[src/rtl/modulo_counter_ctrl_if.sv]
// rtl/modulo_counter_ctrl_if.sv - command handshake bundle for the modulo counter controller
interface modulo_counter_ctrl_if #(
  parameter int N = 8
);
  logic         cmd_valid;
  logic [1:0]   cmd_op;
  logic [N-1:0] cmd_data;
  logic         cmd_ready;

  modport master (output cmd_valid, cmd_op, cmd_data, input cmd_ready);
  modport slave  (input cmd_valid, cmd_op, cmd_data, output cmd_ready);
endinterface

[src/rtl/modulo_counter_ctrl.sv]
// rtl/modulo_counter_ctrl.sv - command-driven modulo-k up-counter with repeat-count completion
module modulo_counter_ctrl #(
  parameter int N = 8,
  parameter int K = 10
) (
  input  logic                 clock,
  input  logic                 reset,
  modulo_counter_ctrl_if.slave cmd,
  input  logic                 tick,
  output logic [N-1:0]         count,
  output logic [N-1:0]         modulus,
  output logic                 wrap,
  output logic                 done,
  output logic                 busy,
  output logic                 cmd_err
);

  typedef enum logic [1:0] {IDLE, RUN, HOLD, DONE} state_t;

  localparam logic [1:0] OP_START = 2'b00;
  localparam logic [1:0] OP_STOP  = 2'b01;
  localparam logic [1:0] OP_CLEAR = 2'b10;
  localparam logic [1:0] OP_LOAD  = 2'b11;

  state_t       state, state_nxt;
  logic [N-1:0] wraps_left, wraps_left_nxt;
  logic [N-1:0] count_nxt, modulus_nxt, last_val;
  logic         wrap_nxt, done_nxt, cmd_err_nxt;
  logic         accept, advance, at_top;

  assign cmd.cmd_ready = (state != DONE);
  assign busy          = (state == RUN) || (state == HOLD);
  assign accept        = cmd.cmd_valid && (state != DONE);
  // modulus 0 wraps last_val to all-ones, giving the full 2^N range
  assign last_val      = modulus - N'(1);
  assign at_top        = (count == last_val);

  always_comb begin
    state_nxt      = state;
    count_nxt      = count;
    modulus_nxt    = modulus;
    wraps_left_nxt = wraps_left;
    wrap_nxt       = 1'b0;
    done_nxt       = 1'b0;
    cmd_err_nxt    = 1'b0;
    advance        = 1'b0;

    case (state)
      IDLE: begin
        if (accept) begin
          case (cmd.cmd_op)
            OP_START: begin
              wraps_left_nxt = cmd.cmd_data;
              state_nxt      = RUN;
            end
            OP_LOAD: begin
              modulus_nxt = cmd.cmd_data;
              count_nxt   = '0;
            end
            OP_CLEAR: count_nxt = '0;
            OP_STOP:  ;
          endcase
        end
      end

      RUN: begin
        advance = tick;
        if (accept) begin
          case (cmd.cmd_op)
            OP_STOP: begin
              state_nxt = HOLD;
              advance   = 1'b0;
            end
            OP_CLEAR: begin
              count_nxt = '0;
              advance   = 1'b0;
            end
            OP_LOAD:  cmd_err_nxt = 1'b1;
            OP_START: ;
          endcase
        end
        if (advance) begin
          count_nxt = at_top ? '0 : count + N'(1);
          if (at_top) begin
            wrap_nxt = 1'b1;
            // wraps_left of 0 means free-running: never decrement, never finish
            if (wraps_left == N'(1)) begin
              state_nxt      = DONE;
              done_nxt       = 1'b1;
              wraps_left_nxt = '0;
            end else if (wraps_left > N'(1)) begin
              wraps_left_nxt = wraps_left - N'(1);
            end
          end
        end
      end

      HOLD: begin
        if (accept) begin
          case (cmd.cmd_op)
            OP_START: state_nxt = RUN;
            OP_CLEAR: begin
              count_nxt      = '0;
              wraps_left_nxt = '0;
              state_nxt      = IDLE;
            end
            OP_LOAD:  cmd_err_nxt = 1'b1;
            OP_STOP:  ;
          endcase
        end
      end

      DONE: begin
        count_nxt = '0;
        state_nxt = IDLE;
      end
    endcase
  end

  always_ff @(posedge clock) begin
    if (reset) begin
      state      <= IDLE;
      count      <= '0;
      modulus    <= N'(K);
      wraps_left <= '0;
      wrap       <= 1'b0;
      done       <= 1'b0;
      cmd_err    <= 1'b0;
    end else begin
      state      <= state_nxt;
      count      <= count_nxt;
      modulus    <= modulus_nxt;
      wraps_left <= wraps_left_nxt;
      wrap       <= wrap_nxt;
      done       <= done_nxt;
      cmd_err    <= cmd_err_nxt;
    end
  end

endmodule

[src/flat_wrapper.sv]
// flat-port wrapper written by rule: the top's interface ports become plain ports
module modulo_counter_ctrl_flat 
#(
  parameter int N = 8,
  parameter int K = 10
)
  (clock, reset, tick, count, modulus, wrap, done, busy, cmd_err, cmd_cmd_valid, cmd_cmd_op, cmd_cmd_data, cmd_cmd_ready);
  modulo_counter_ctrl_if #(.N(N)) cmd_i ();
  input  logic clock;
  input  logic reset;
  input  logic tick;
  output logic [N-1:0] count;
  output logic [N-1:0] modulus;
  output logic wrap;
  output logic done;
  output logic busy;
  output logic cmd_err;
  input wire logic [$bits(cmd_i.cmd_valid)-1:0] cmd_cmd_valid;
  input wire logic [$bits(cmd_i.cmd_op)-1:0] cmd_cmd_op;
  input wire logic [$bits(cmd_i.cmd_data)-1:0] cmd_cmd_data;
  output wire logic [$bits(cmd_i.cmd_ready)-1:0] cmd_cmd_ready;
  assign cmd_i.cmd_valid = cmd_cmd_valid;
  assign cmd_i.cmd_op = cmd_cmd_op;
  assign cmd_i.cmd_data = cmd_cmd_data;
  assign cmd_cmd_ready = cmd_i.cmd_ready;
  modulo_counter_ctrl #(.N(N), .K(K)) u_core (.clock(clock), .reset(reset), .cmd(cmd_i), .tick(tick), .count(count), .modulus(modulus), .wrap(wrap), .done(done), .busy(busy), .cmd_err(cmd_err));
endmodule
[config.mk]
export PLATFORM = ihp-sg13g2
export DESIGN_NAME = modulo_counter_ctrl_flat
export DESIGN_NICKNAME = d
export VERILOG_FILES = /design/src/rtl/modulo_counter_ctrl_if.sv /design/src/rtl/modulo_counter_ctrl.sv /design/src/flat_wrapper.sv
export SDC_FILE = /design/constraint.sdc
export NUM_CORES = 1
export LEC_CHECK = 0
export BUFFER_PORTS_ARGS = -buffer_cell sg13g2_buf_2
export CORE_ASPECT_RATIO = 0.8
export CORE_MARGIN = 20
export CORE_UTILIZATION = 30
export CTS_CLUSTER_DIAMETER = 30
export DETAILED_ROUTE_END_ITERATION = 16
export PLACE_DENSITY_LB_ADDON = 0.1
export SYNTH_ARGS = -nofsm -noshare
export SYNTH_HDL_FRONTEND = slang
export SYNTH_SLANG_ARGS = --single-unit
[constraint.sdc]
create_clock -name clock -period 3.4 [get_ports clock]
set_clock_uncertainty 0.1 [all_clocks]
set_input_delay 0.17 -clock clock [delete_from_list [all_inputs] [get_ports clock]]
set_output_delay 0.17 -clock clock [all_outputs]
set_load 0.01 [all_outputs]
==> results.sh, run 1 <==
export IMPL_status="finished, final reports clean"
export IMPL_power_density_nw_per_um2=184
export IMPL_ios=35
export IMPL_via_per_inst=5.88
export IMPL_worst_path_buf_inv=0
export IMPL_dr_pass1_iters=4
export IMPL_netlist_area_leader_share_pct=39.7
export IMPL_cts_resized_gates=0
export IMPL_dominantRegCellSynth="dfrbpq_1"
export IMPL_grt_pass1_vias=1992
export IMPL_synth_largest_area_cell="dfrbpq_1"
export IMPL_critical_path_top_delay_family="simple AND/OR/NAND/NOR gates"
export IMPL_rows=25
export IMPL_drv_fanout=0
export IMPL_vdd_drop_max_uv=2800
export IMPL_cts_tree="built"
export IMPL_drt_metal2_wl_um=3930
export IMPL_cts_setup_buffers=0
export IMPL_hold_buffers=0
export IMPL_rsz0062_at_grt="no"
export IMPL_leakage_nw=462
export IMPL_clock_latency_ns=0.23
export IMPL_critPathMaxFanout=6
export IMPL_syn_area_um2=3580
export IMPL_syn2layout_area_growth_pct=17.7
export IMPL_die_w_um=162
export IMPL_cpMostUsedCell="a221oi_1"
export IMPL_yosysSeqAreaShare_pct=39.7
export IMPL_max_stage_delay_ns=0.40
export IMPL_die_h_um=138
export IMPL_period_needed_ns=2.06
export IMPL_clkTransAtPathRegs_ns=0.04
export IMPL_die_area_um2=22300
export IMPL_setup_tns_ns=0
export IMPL_synthCells=263
export IMPL_p_total_mw=0.774
export IMPL_arrival_ns=2.07
export IMPL_criticalPathCategory="reg2reg"
export IMPL_clk_path_buf_depth=2
export IMPL_grt_overflow=0
export IMPL_routedWlPerCell_um=24.8
export IMPL_cp_slowest_cell="nand3_1"
export IMPL_start_util_pct=31.1
export IMPL_final_cells=334
export IMPL_maxCapViolCount=0
export IMPL_clock_root_buffer="buf_4"
export IMPL_htreeDepth=3
export IMPL_dp_cells=322
export IMPL_hold_path_class="in2reg"
export IMPL_grt_max_degree=9
export IMPL_nNetsFinal=347
export IMPL_drtAntennaViolNets=0
export IMPL_start_kind="flop"
export IMPL_routed_wl_um=8300
export IMPL_gp_congestion=0.523
export IMPL_endpoint_kind="flop"
export IMPL_drc=0
export IMPL_cts_sinks=29
export IMPL_design_core_area_um2=11500
export IMPL_hold_viol_final=0
export IMPL_slew_violations=0
export IMPL_antenna_found_initial=0
export IMPL_metal3_length_um=4240
export IMPL_nFillCells=795
export IMPL_io_buffer_count=34
export IMPL_tightest_slew_ns=0.488
export IMPL_grt_pass1_wl_um=12900
export IMPL_cts_buffers=9
export IMPL_metal4_length_um=136
export IMPL_tap_cells=0
export IMPL_synth_seq_cells=29
export IMPL_required_ns=3.41
export IMPL_avgSynthCellArea_um2=13.6
export IMPL_initialDrtViolationCount=116
export IMPL_ys_warn_count=1
export IMPL_slew_headroom_pct=80.6
export IMPL_track_usage_pct=5.20
export IMPL_diodes=0
export IMPL_synth_area_top_cells="dfrbpq_1 40%, nand2_1 7.9%, o21ai_1 5.8%"
export IMPL_max_freq_ghz=0.486
export IMPL_num_vias=1963
export IMPL_drive_gt1_share_pct=12.9
export IMPL_dpl_hpwl_um=6490
export IMPL_synth_cell_types=27
export IMPL_finalCritPeriodShare_pct=60.6
export IMPL_path_cells="or4_1 -> xnor2_1 -> nand2b_1 -> a221oi_1 -> nand3_1 -> a221oi_1 -> nor2b_1"
export IMPL_finalSetupViolations=0
-- cell usage after synthesis, types with 3 or more instances --
master    instances
nor2_1           21
or4_1             3
xnor2_1           5
dfrbpq_1         29
a221oi_1         11
nand3_1          13
a21oi_1          22
nor3_1           12
nor2b_1          14
o21ai_1          23
or2_1             7
nand4_1           9
a21o_1            3
inv_1            10
and2_1            5
buf_1            11
nand2b_1          5
a22oi_1           6
xor2_1            5
nand2_1          39
-- cells by family (layout without fill, tap and decap cells) --
group           after synthesis  in the layout  synth area share (%)
other cells                   1             29                 0.203
buf+inv                      22             65                  4.00
mux                           2              2                  1.01
compound gates               65             65                  18.7
flops                        29             29                  39.7
xor+xnor                     10             10                  4.05
simple gates                134            134                  32.3
-- state kept, by name, indices dropped and copies added, names as in the netlist --
register and count:
u_core.cmd_err 1, u_core.count 8, u_core.done 1, u_core.modulus 8
u_core.state 2, u_core.wrap 1, u_core.wraps_left 8
-- tightest hold or removal path: stages --
cell and delay [ns]:
buf_2 0.07, nand3_1 0.04, o21ai_1 0.04
-- final timing paths --
path                                                startpoint  depth (start not counted)  slack (ns)                           endpoint
worst max-delay path            u_core.modulus[1]$_SDFFE_PP1P_                          7        1.34  u_core.wraps_left[6]$_SDFFE_PP0P_
worst min-delay path                           cmd_cmd_data[0]                          3        0.03  u_core.wraps_left[0]$_SDFFE_PP0P_
worst max register to register  u_core.modulus[1]$_SDFFE_PP1P_                          7        1.34  u_core.wraps_left[6]$_SDFFE_PP0P_
worst min register to register    u_core.count[3]$_SDFFE_PP0P_                          2        0.24       u_core.count[3]$_SDFFE_PP0P_
-- stage by stage --
stage	hold slack [ns]	cell area, um2	setup WS (ns)	util (%)
2_1_floorplan	0.169	3780	1.71	-
3_3_place_gp	0.227	4070	1.44	35.3
3_5_place_dp	0.229	4070	1.37	35.3
4_1_cts	0.0214	4220	1.36	36.6
5_1_grt	0.00615	4220	1.16	36.6
6_report	0.0322	4220	1.34	36.6
-- cell usage in the layout (no fill, tap or decap), drive strengths merged --
cell / n
nand3: 13
tiehi: 29
or3: 2
nand2: 39
nand4: 9
inv: 13
a21oi: 22
nor4: 2
or2: 7
o21ai: 23
mux2: 2
a221oi: 11
and3: 1
dfrbpq: 29
a22oi: 6
nor2: 21
nand2b: 5
nand3b: 1
xnor2: 5
and2: 5
xor2: 5
nor2b: 14
buf: 52
a21o: 3
nor3: 12
or4: 3
-- where the power goes --
part           internal (mW)  total [mW]  switching, mW
clock                 0.0992       0.190         0.0899
sequential             0.476       0.487         0.0115
combinational         0.0395      0.0972         0.0577
-- cell type report --
type	count	area [um2]	share of cell area, %
timing repair buffer	43	374	8.86
multi-input combinational	211	2010	47.7
inverter	10	54.4	1.29
tie	29	210	4.99
sequential	29	1420	33.7
clock buffer	9	131	3.10
clock inverter	3	16.3	0.387
-- per-layer routing --
metal   vias to the layer above  share of wire, %  GRT usage [%]
Metal4                        0               1.6              0
Metal2                      869                47           11.5
Metal3                       28                51           9.45
Metal1                     1066                 -              -
Metal5                        -                 0              0
Power figures use the tool's default switching activity.
==> run 2, diff against run 1 <==
clock period = 1.9 ns   (was 3.4 ns; I/O delays follow)
==> run 2 against run 1 <==
Net effect:
- count of clock-buffer cells in the layout stayed put
- routed wire length up 4.9%
- sequential share of layout area fell by 1.9 points
- register-to-register slack worse by 1.1 ns
- highest routed layer unchanged
- sequential cell count did not move
- setup slack got worse by 1.2 ns
- combinational power rose by 95%
- final cell count rose by 6.6%
- critical path depth grew 3
- global-route usage is 0.22 points higher
- critical endpoint is now u_core.wraps_left[0]$_SDFFE_PP0P_
- clock power up 78%
- largest power group unchanged
- sequential power grew 79%
==> results.sh, run 2 (synthesis gave the netlist of run 1 again) <==
export IMPL_slew_headroom_pct=86.0
export IMPL_metal3_length_um=4350
export IMPL_cts_buffers=9
export IMPL_drv_fanout=0
export IMPL_layout_commonest_cell="nand2_1"
export IMPL_period_needed_ns=1.77
export IMPL_finalCritPeriodShare_pct=93.1
export IMPL_layout_common_cells="39 x nand2_1, 34 x buf_2, 29 x dfrbpq_1, 29 x tiehi, 23 x o21ai_1"
export IMPL_rows=25
export IMPL_routedWlPerCell_um=24.5
export IMPL_cts_sinks=29
export IMPL_rr_worst_depth=8
export IMPL_drc=0
export IMPL_dpl_hpwl_um=6760
export IMPL_antenna_found_initial=0
export IMPL_rsz0062_at_grt="no"
export IMPL_ios=35
export IMPL_clock_latency_ns=0.22
export IMPL_hold_viol_final=0
export IMPL_nNetsFinal=369
export IMPL_final_cells=356
export IMPL_critPathMaxFanout=8
export IMPL_die_w_um=162
export IMPL_grt_overflow=0
export IMPL_htreeDepth=3
export IMPL_syn2layout_area_growth_pct=24.7
export IMPL_grt_max_degree=9
export IMPL_power_density_nw_per_um2=313
export IMPL_regArea_um2=1420
export IMPL_reg_top3="u_core.count (8), u_core.modulus (8), u_core.wraps_left (8)"
export IMPL_die_area_um2=22300
export IMPL_min_path_cells=3
export IMPL_start_kind="input pin"
export IMPL_tap_cells=0
export IMPL_nFillCells=782
export IMPL_multi_input_area_um2=2010
export IMPL_routed_wl_um=8710
export IMPL_dr_pass1_iters=4
export IMPL_slew_violations=0
export IMPL_tightest_slew_ns=0.352
export IMPL_setup_tns_ns=0
export IMPL_cts_tree="built"
export IMPL_start_util_pct=31.1
export IMPL_drive_gt1_share_pct=12.4
export IMPL_required_ns=1.91
export IMPL_endpoint_kind="flop"
export IMPL_design_core_area_um2=11500
export IMPL_leakage_nw=450
export IMPL_initialDrtViolationCount=164
export IMPL_gp_congestion=0.517
export IMPL_vdd_drop_max_uv=4210
export IMPL_io_buffer_count=34
export IMPL_num_vias=2058
export IMPL_finalSetupViolations=0
export IMPL_metal4_length_um=117
export IMPL_drtAntennaViolNets=0
export IMPL_highest_layer="Metal4"
export IMPL_dp_cells=333
export IMPL_grt_pass1_wl_um=13700
export IMPL_criticalPathCategory="in2reg"
export IMPL_arrival_ns=1.77
export IMPL_grt_pass1_vias=2127
export IMPL_hold_path_class="in2reg"
export IMPL_max_freq_ghz=0.565
export IMPL_maxCapViolCount=0
export IMPL_cts_resized_gates=0
export IMPL_clock_root_buffer="buf_4"
export IMPL_status="finished, final reports clean"
export IMPL_clk_path_buf_depth=2
export IMPL_track_usage_pct=5.42
export IMPL_clkTransAtPathRegs_ns=0.04
export IMPL_die_h_um=138
export IMPL_diodes=0
export IMPL_via_per_inst=5.78
export IMPL_drt_metal2_wl_um=4240
==> run 2: timing repair <==
item	in CTS	in global routing
hold endpoints to repair	9	0
hold buffers	9	0
setup endpoints to repair	0	3
setup buffers	0	2
==> run 2: per-stage QoR <==
stage               power (mW)  setup WS, ns  utilization [%]  instance area, um2  hold WS (ns)
finish                    1.40         0.131             38.8                4470        0.0120
detailed placement        1.06         0.168             36.0                4150         0.189
global route              1.47       0.00306             38.8                4470        0.0154
CTS                       1.41        0.0496             38.6                4440        0.0102
global placement          1.06         0.224             36.0                4150         0.189
floorplan                0.998         0.207                -                3780        0.0937
==> run 2: worst max-delay path, stage by stage <==
cell	delay [ns]
dlygate4sd3_1	0.36
buf_2	0.12
nor2b_1	0.13
nand4_1	0.18
and2_1	0.14
nor3_1	0.18
nand3_1	0.13
buf_1	0.16
a221oi_1	0.19
o21ai_1	0.09
==> run 2: path summary, 6_finish.rpt <==
path                                       start                           endpoint  slack [ns]
setup / recovery                   cmd_cmd_op[0]  u_core.wraps_left[0]$_SDFFE_PP0P_        0.13
hold / removal                   cmd_cmd_data[3]     u_core.modulus[3]$_SDFFE_PP1P_        0.01
setup reg to reg  u_core.modulus[3]$_SDFFE_PP1P_       u_core.count[7]$_SDFFE_PP0P_        0.23
hold reg to reg   u_core.modulus[7]$_SDFFE_PP0P_     u_core.modulus[7]$_SDFFE_PP0P_        0.23
==> run 2: final cells by class <==
type | count | area share, %
Clock inverter | 3 | 0.366
Multi-Input combinational cell | 211 | 45.0
Tie cell | 29 | 4.71
Clock buffer | 9 | 2.93
Timing Repair Buffer | 65 | 13.9
Inverter | 10 | 1.22
Sequential cell | 29 | 31.8
==> run 2: where the power goes <==
| group | switching [mW] | internal, mW | total [mW] |
|---|---|---|---|
| Combinational | 0.108 | 0.0820 | 0.190 |
| Sequential | 0.0198 | 0.851 | 0.871 |
| Clock | 0.161 | 0.178 | 0.339 |
| Total | 0.288 | 1.11 | 1.40 |
==> run 2: metal layers <==
layer / GRT usage [%] / up-vias
Metal3: 10.0 / 36
Metal5: 0 / -
Metal1: - / 1107
Metal2: 11.8 / 915
Metal4: 0 / 0
==> run 3, diff against run 2 <==
ABC_AREA = 1   (was not set)
==> run 3 against run 2 <==
Net effect:
- total power grew 0.85%
- cell area is 6.3% lower
- sequential share of layout area rose by 2.2 points
- global-route usage down 0.58 points
- synthesized area down 5.0%
- count of clock-buffer cells in the layout did not move
- final cell count decreased by 2.2%
- fmax rose by 10%
- worst hold slack gained 0.0019 ns
- sequential power up 1%
- combinational power is 3% higher
- register-to-register slack improved by 0.07 ns
- highest routed layer unchanged
==> results.sh, run 3 <==
export IMPL_grt_overflow=0
export IMPL_required_ns=1.91
export IMPL_yosysSeqAreaShare_pct=41.8
export IMPL_rsz0062_at_grt="no"
export IMPL_num_vias=1814
export IMPL_drv_fanout=0
export IMPL_synth_area_top_cells="dfrbpq_1 42%, nand2_1 11%, nor2_1 6.8%"
export IMPL_track_usage_pct=4.84
export IMPL_start_util_pct=31.6
export IMPL_clock_latency_ns=0.23
export IMPL_leakage_nw=418
export IMPL_die_area_um2=21500
export IMPL_die_h_um=135
export IMPL_cts_tree="built"
export IMPL_synth_largest_area_cell="dfrbpq_1"
export IMPL_pre_cts_ws_ns=0.285
export IMPL_critPathMaxFanout=8
export IMPL_design_core_area_um2=10800
export IMPL_initialDrtViolationCount=67
export IMPL_finalCritPeriodShare_pct=84.4
export IMPL_clk_path_buf_depth=2
export IMPL_power_density_nw_per_um2=338
export IMPL_start_kind="flop"
export IMPL_max_freq_ghz=0.623
export IMPL_netlist_top_cells_count="52 x nand2_1, 35 x inv_1, 32 x nor2_1"
export IMPL_drc=0
export IMPL_slew_violations=0
export IMPL_crit_cells=13
export IMPL_layout_common_cells="52 x nand2_1, 38 x inv_1, 35 x buf_2"
export IMPL_drtAntennaViolNets=0
export IMPL_io_buffer_count=34
export IMPL_grt_pass1_vias=1947
export IMPL_tap_cells=0
export IMPL_ios=35
export IMPL_rr_worst_depth=13
export IMPL_drive_gt1_share_pct=18.7
export IMPL_maxCapViolCount=0
export IMPL_cp_slowest_cell="dfrbpq_1"
export IMPL_slew_headroom_pct=91.4
export IMPL_cts_buffers=9
export IMPL_nNetsFinal=361
export IMPL_synth_most_common_cell="nand2_1"
export IMPL_htreeDepth=3
export IMPL_post_route_worst_setup_slack_ns=0.296
export IMPL_cts_sinks=29
export IMPL_criticalPathCategory="reg2reg"
export IMPL_grt_max_degree=9
export IMPL_cts_setup_buffers=0
export IMPL_grt_pass1_wl_um=11500
export IMPL_avgSynthCellArea_um2=13.0
export IMPL_endpoint_kind="flop"
export IMPL_clkTransAtPathRegs_ns=0.04
export IMPL_drt_metal2_wl_um=3470
export IMPL_min_path_cells=3
export IMPL_tightest_slew_ns=0.215
export IMPL_dr_pass1_iters=6
export IMPL_ys_warn_count=1
export IMPL_synth_cell_types=21
export IMPL_via_per_inst=5.21
export IMPL_netlist_area_leader_share_pct=41.8
export IMPL_hold_viol_final=0
export IMPL_arrival_ns=1.62
export IMPL_metal3_length_um=3510
export IMPL_dominantRegCellSynth="dfrbpq_1"
export IMPL_vdd_drop_max_uv=3950
export IMPL_postLayoutCellArea_um2=4180
export IMPL_rows=24
export IMPL_routedWlPerCell_um=20.4
export IMPL_synth_seq_cells=29
export IMPL_path_cells="nor2_2 -> nand3_1 -> nor2_2 -> nand2_1 -> nand2_1 -> xnor2_1 -> nor2_2 -> nand3_1 -> nand2_2 -> buf_2 -> nand2_1 -> nand2_1 -> nor2_1"
export IMPL_status="finished, final reports clean"
export IMPL_hold_buffers=8
export IMPL_finalSetupViolations=0
export IMPL_layout_commonest_cell="nand2_1"
export IMPL_place_area_um2=3900
export IMPL_syn_area_um2=3400
export IMPL_setup_tns_ns=0
export IMPL_p_total_mw=1.41
export IMPL_max_stage_delay_ns=0.21
export IMPL_critical_path_top_delay_family="simple AND/OR/NAND/NOR gates"
export IMPL_period_needed_ns=1.60
export IMPL_metal4_length_um=119
export IMPL_dpl_hpwl_um=5710
export IMPL_cpMostUsedCell="nand2_1"
export IMPL_clock_root_buffer="buf_4"
export IMPL_gp_congestion=0.496
export IMPL_syn2layout_area_growth_pct=22.9
export IMPL_diodes=0
export IMPL_reg_top3="u_core.count (8), u_core.modulus (8), u_core.wraps_left (8)"
export IMPL_cts_resized_gates=0
export IMPL_synthCells=262
export IMPL_worst_path_buf_inv=1
export IMPL_antenna_found_initial=0
export IMPL_die_w_um=159
export IMPL_routed_wl_um=7110
export IMPL_hold_path_class="in2reg"
[run 3: metrics by stage]
stage / utilization (%) / cells / hold slack, ns
final: 38.9 / 348 / 0.0138
after global routing: 38.9 / 348 / 0.0199
after CTS: 38.9 / 348 / 0.0139
after detailed placement: 36.3 / 328 / 0.144
after global placement: 36.3 / 328 / 0.148
after floorplan: - / 290 / 0.112
[run 3: metal layers]
layer | global-route usage (%) | vias up | part of all wire [%]
Metal4 | 0 | 0 | 1.7
Metal2 | 10.8 | 782 | 49
Metal1 | - | 1009 | -
Metal3 | 8.81 | 23 | 49
Metal5 | 0 | - | 0
[run 3: cell type report]
cell class,count,area (um2)
fill,744,6570
clock buffer,9,131
tie,29,210
timing repair buffer,51,506
inverter,37,205
sequential,29,1420
clock inverter,3,16.3
multi-input combinational,190,1690
[run 3: worst paths after layout]
check	start	endpoint	slack, ns
min	cmd_cmd_data[4]	u_core.modulus[4]$_SDFFE_PP0P_	0.01
min reg2reg	u_core.wraps_left[3]$_SDFFE_PP0P_	u_core.wraps_left[3]$_SDFFE_PP0P_	0.22
max reg2reg	u_core.modulus[1]$_SDFFE_PP1P_	u_core.wraps_left[2]$_SDFFE_PP0P_	0.30
max	u_core.modulus[1]$_SDFFE_PP1P_	u_core.wraps_left[2]$_SDFFE_PP0P_	0.30
[run 3: worst register-to-register path: stages (launching register included)]
cell	delay, ns
dfrbpq_1	0.21
nor2_2	0.10
nand3_1	0.17
nor2_2	0.09
nand2_1	0.08
nand2_1	0.06
xnor2_1	0.08
nor2_2	0.12
nand3_1	0.11
nand2_2	0.09
buf_2	0.15
nand2_1	0.07
nand2_1	0.04
nor2_1	0.04
[run 3: cell families (layout without fill, tap and decap cells)]
group	Yosys count	in the layout	synth area share, %
DFF	29	29	41.8
and+or+nand+nor	133	133	32.5
other	1	29	0.213
AOI/OAI and AO/OA	48	48	13.4
xor gates and xnor gates	9	9	3.84
buffers and inverters	42	100	8.27
[run 3: power by group]
part / internal, mW / switching (mW)
clock network: 0.177 / 0.158
logic: 0.0809 / 0.115
registers: 0.860 / 0.0202
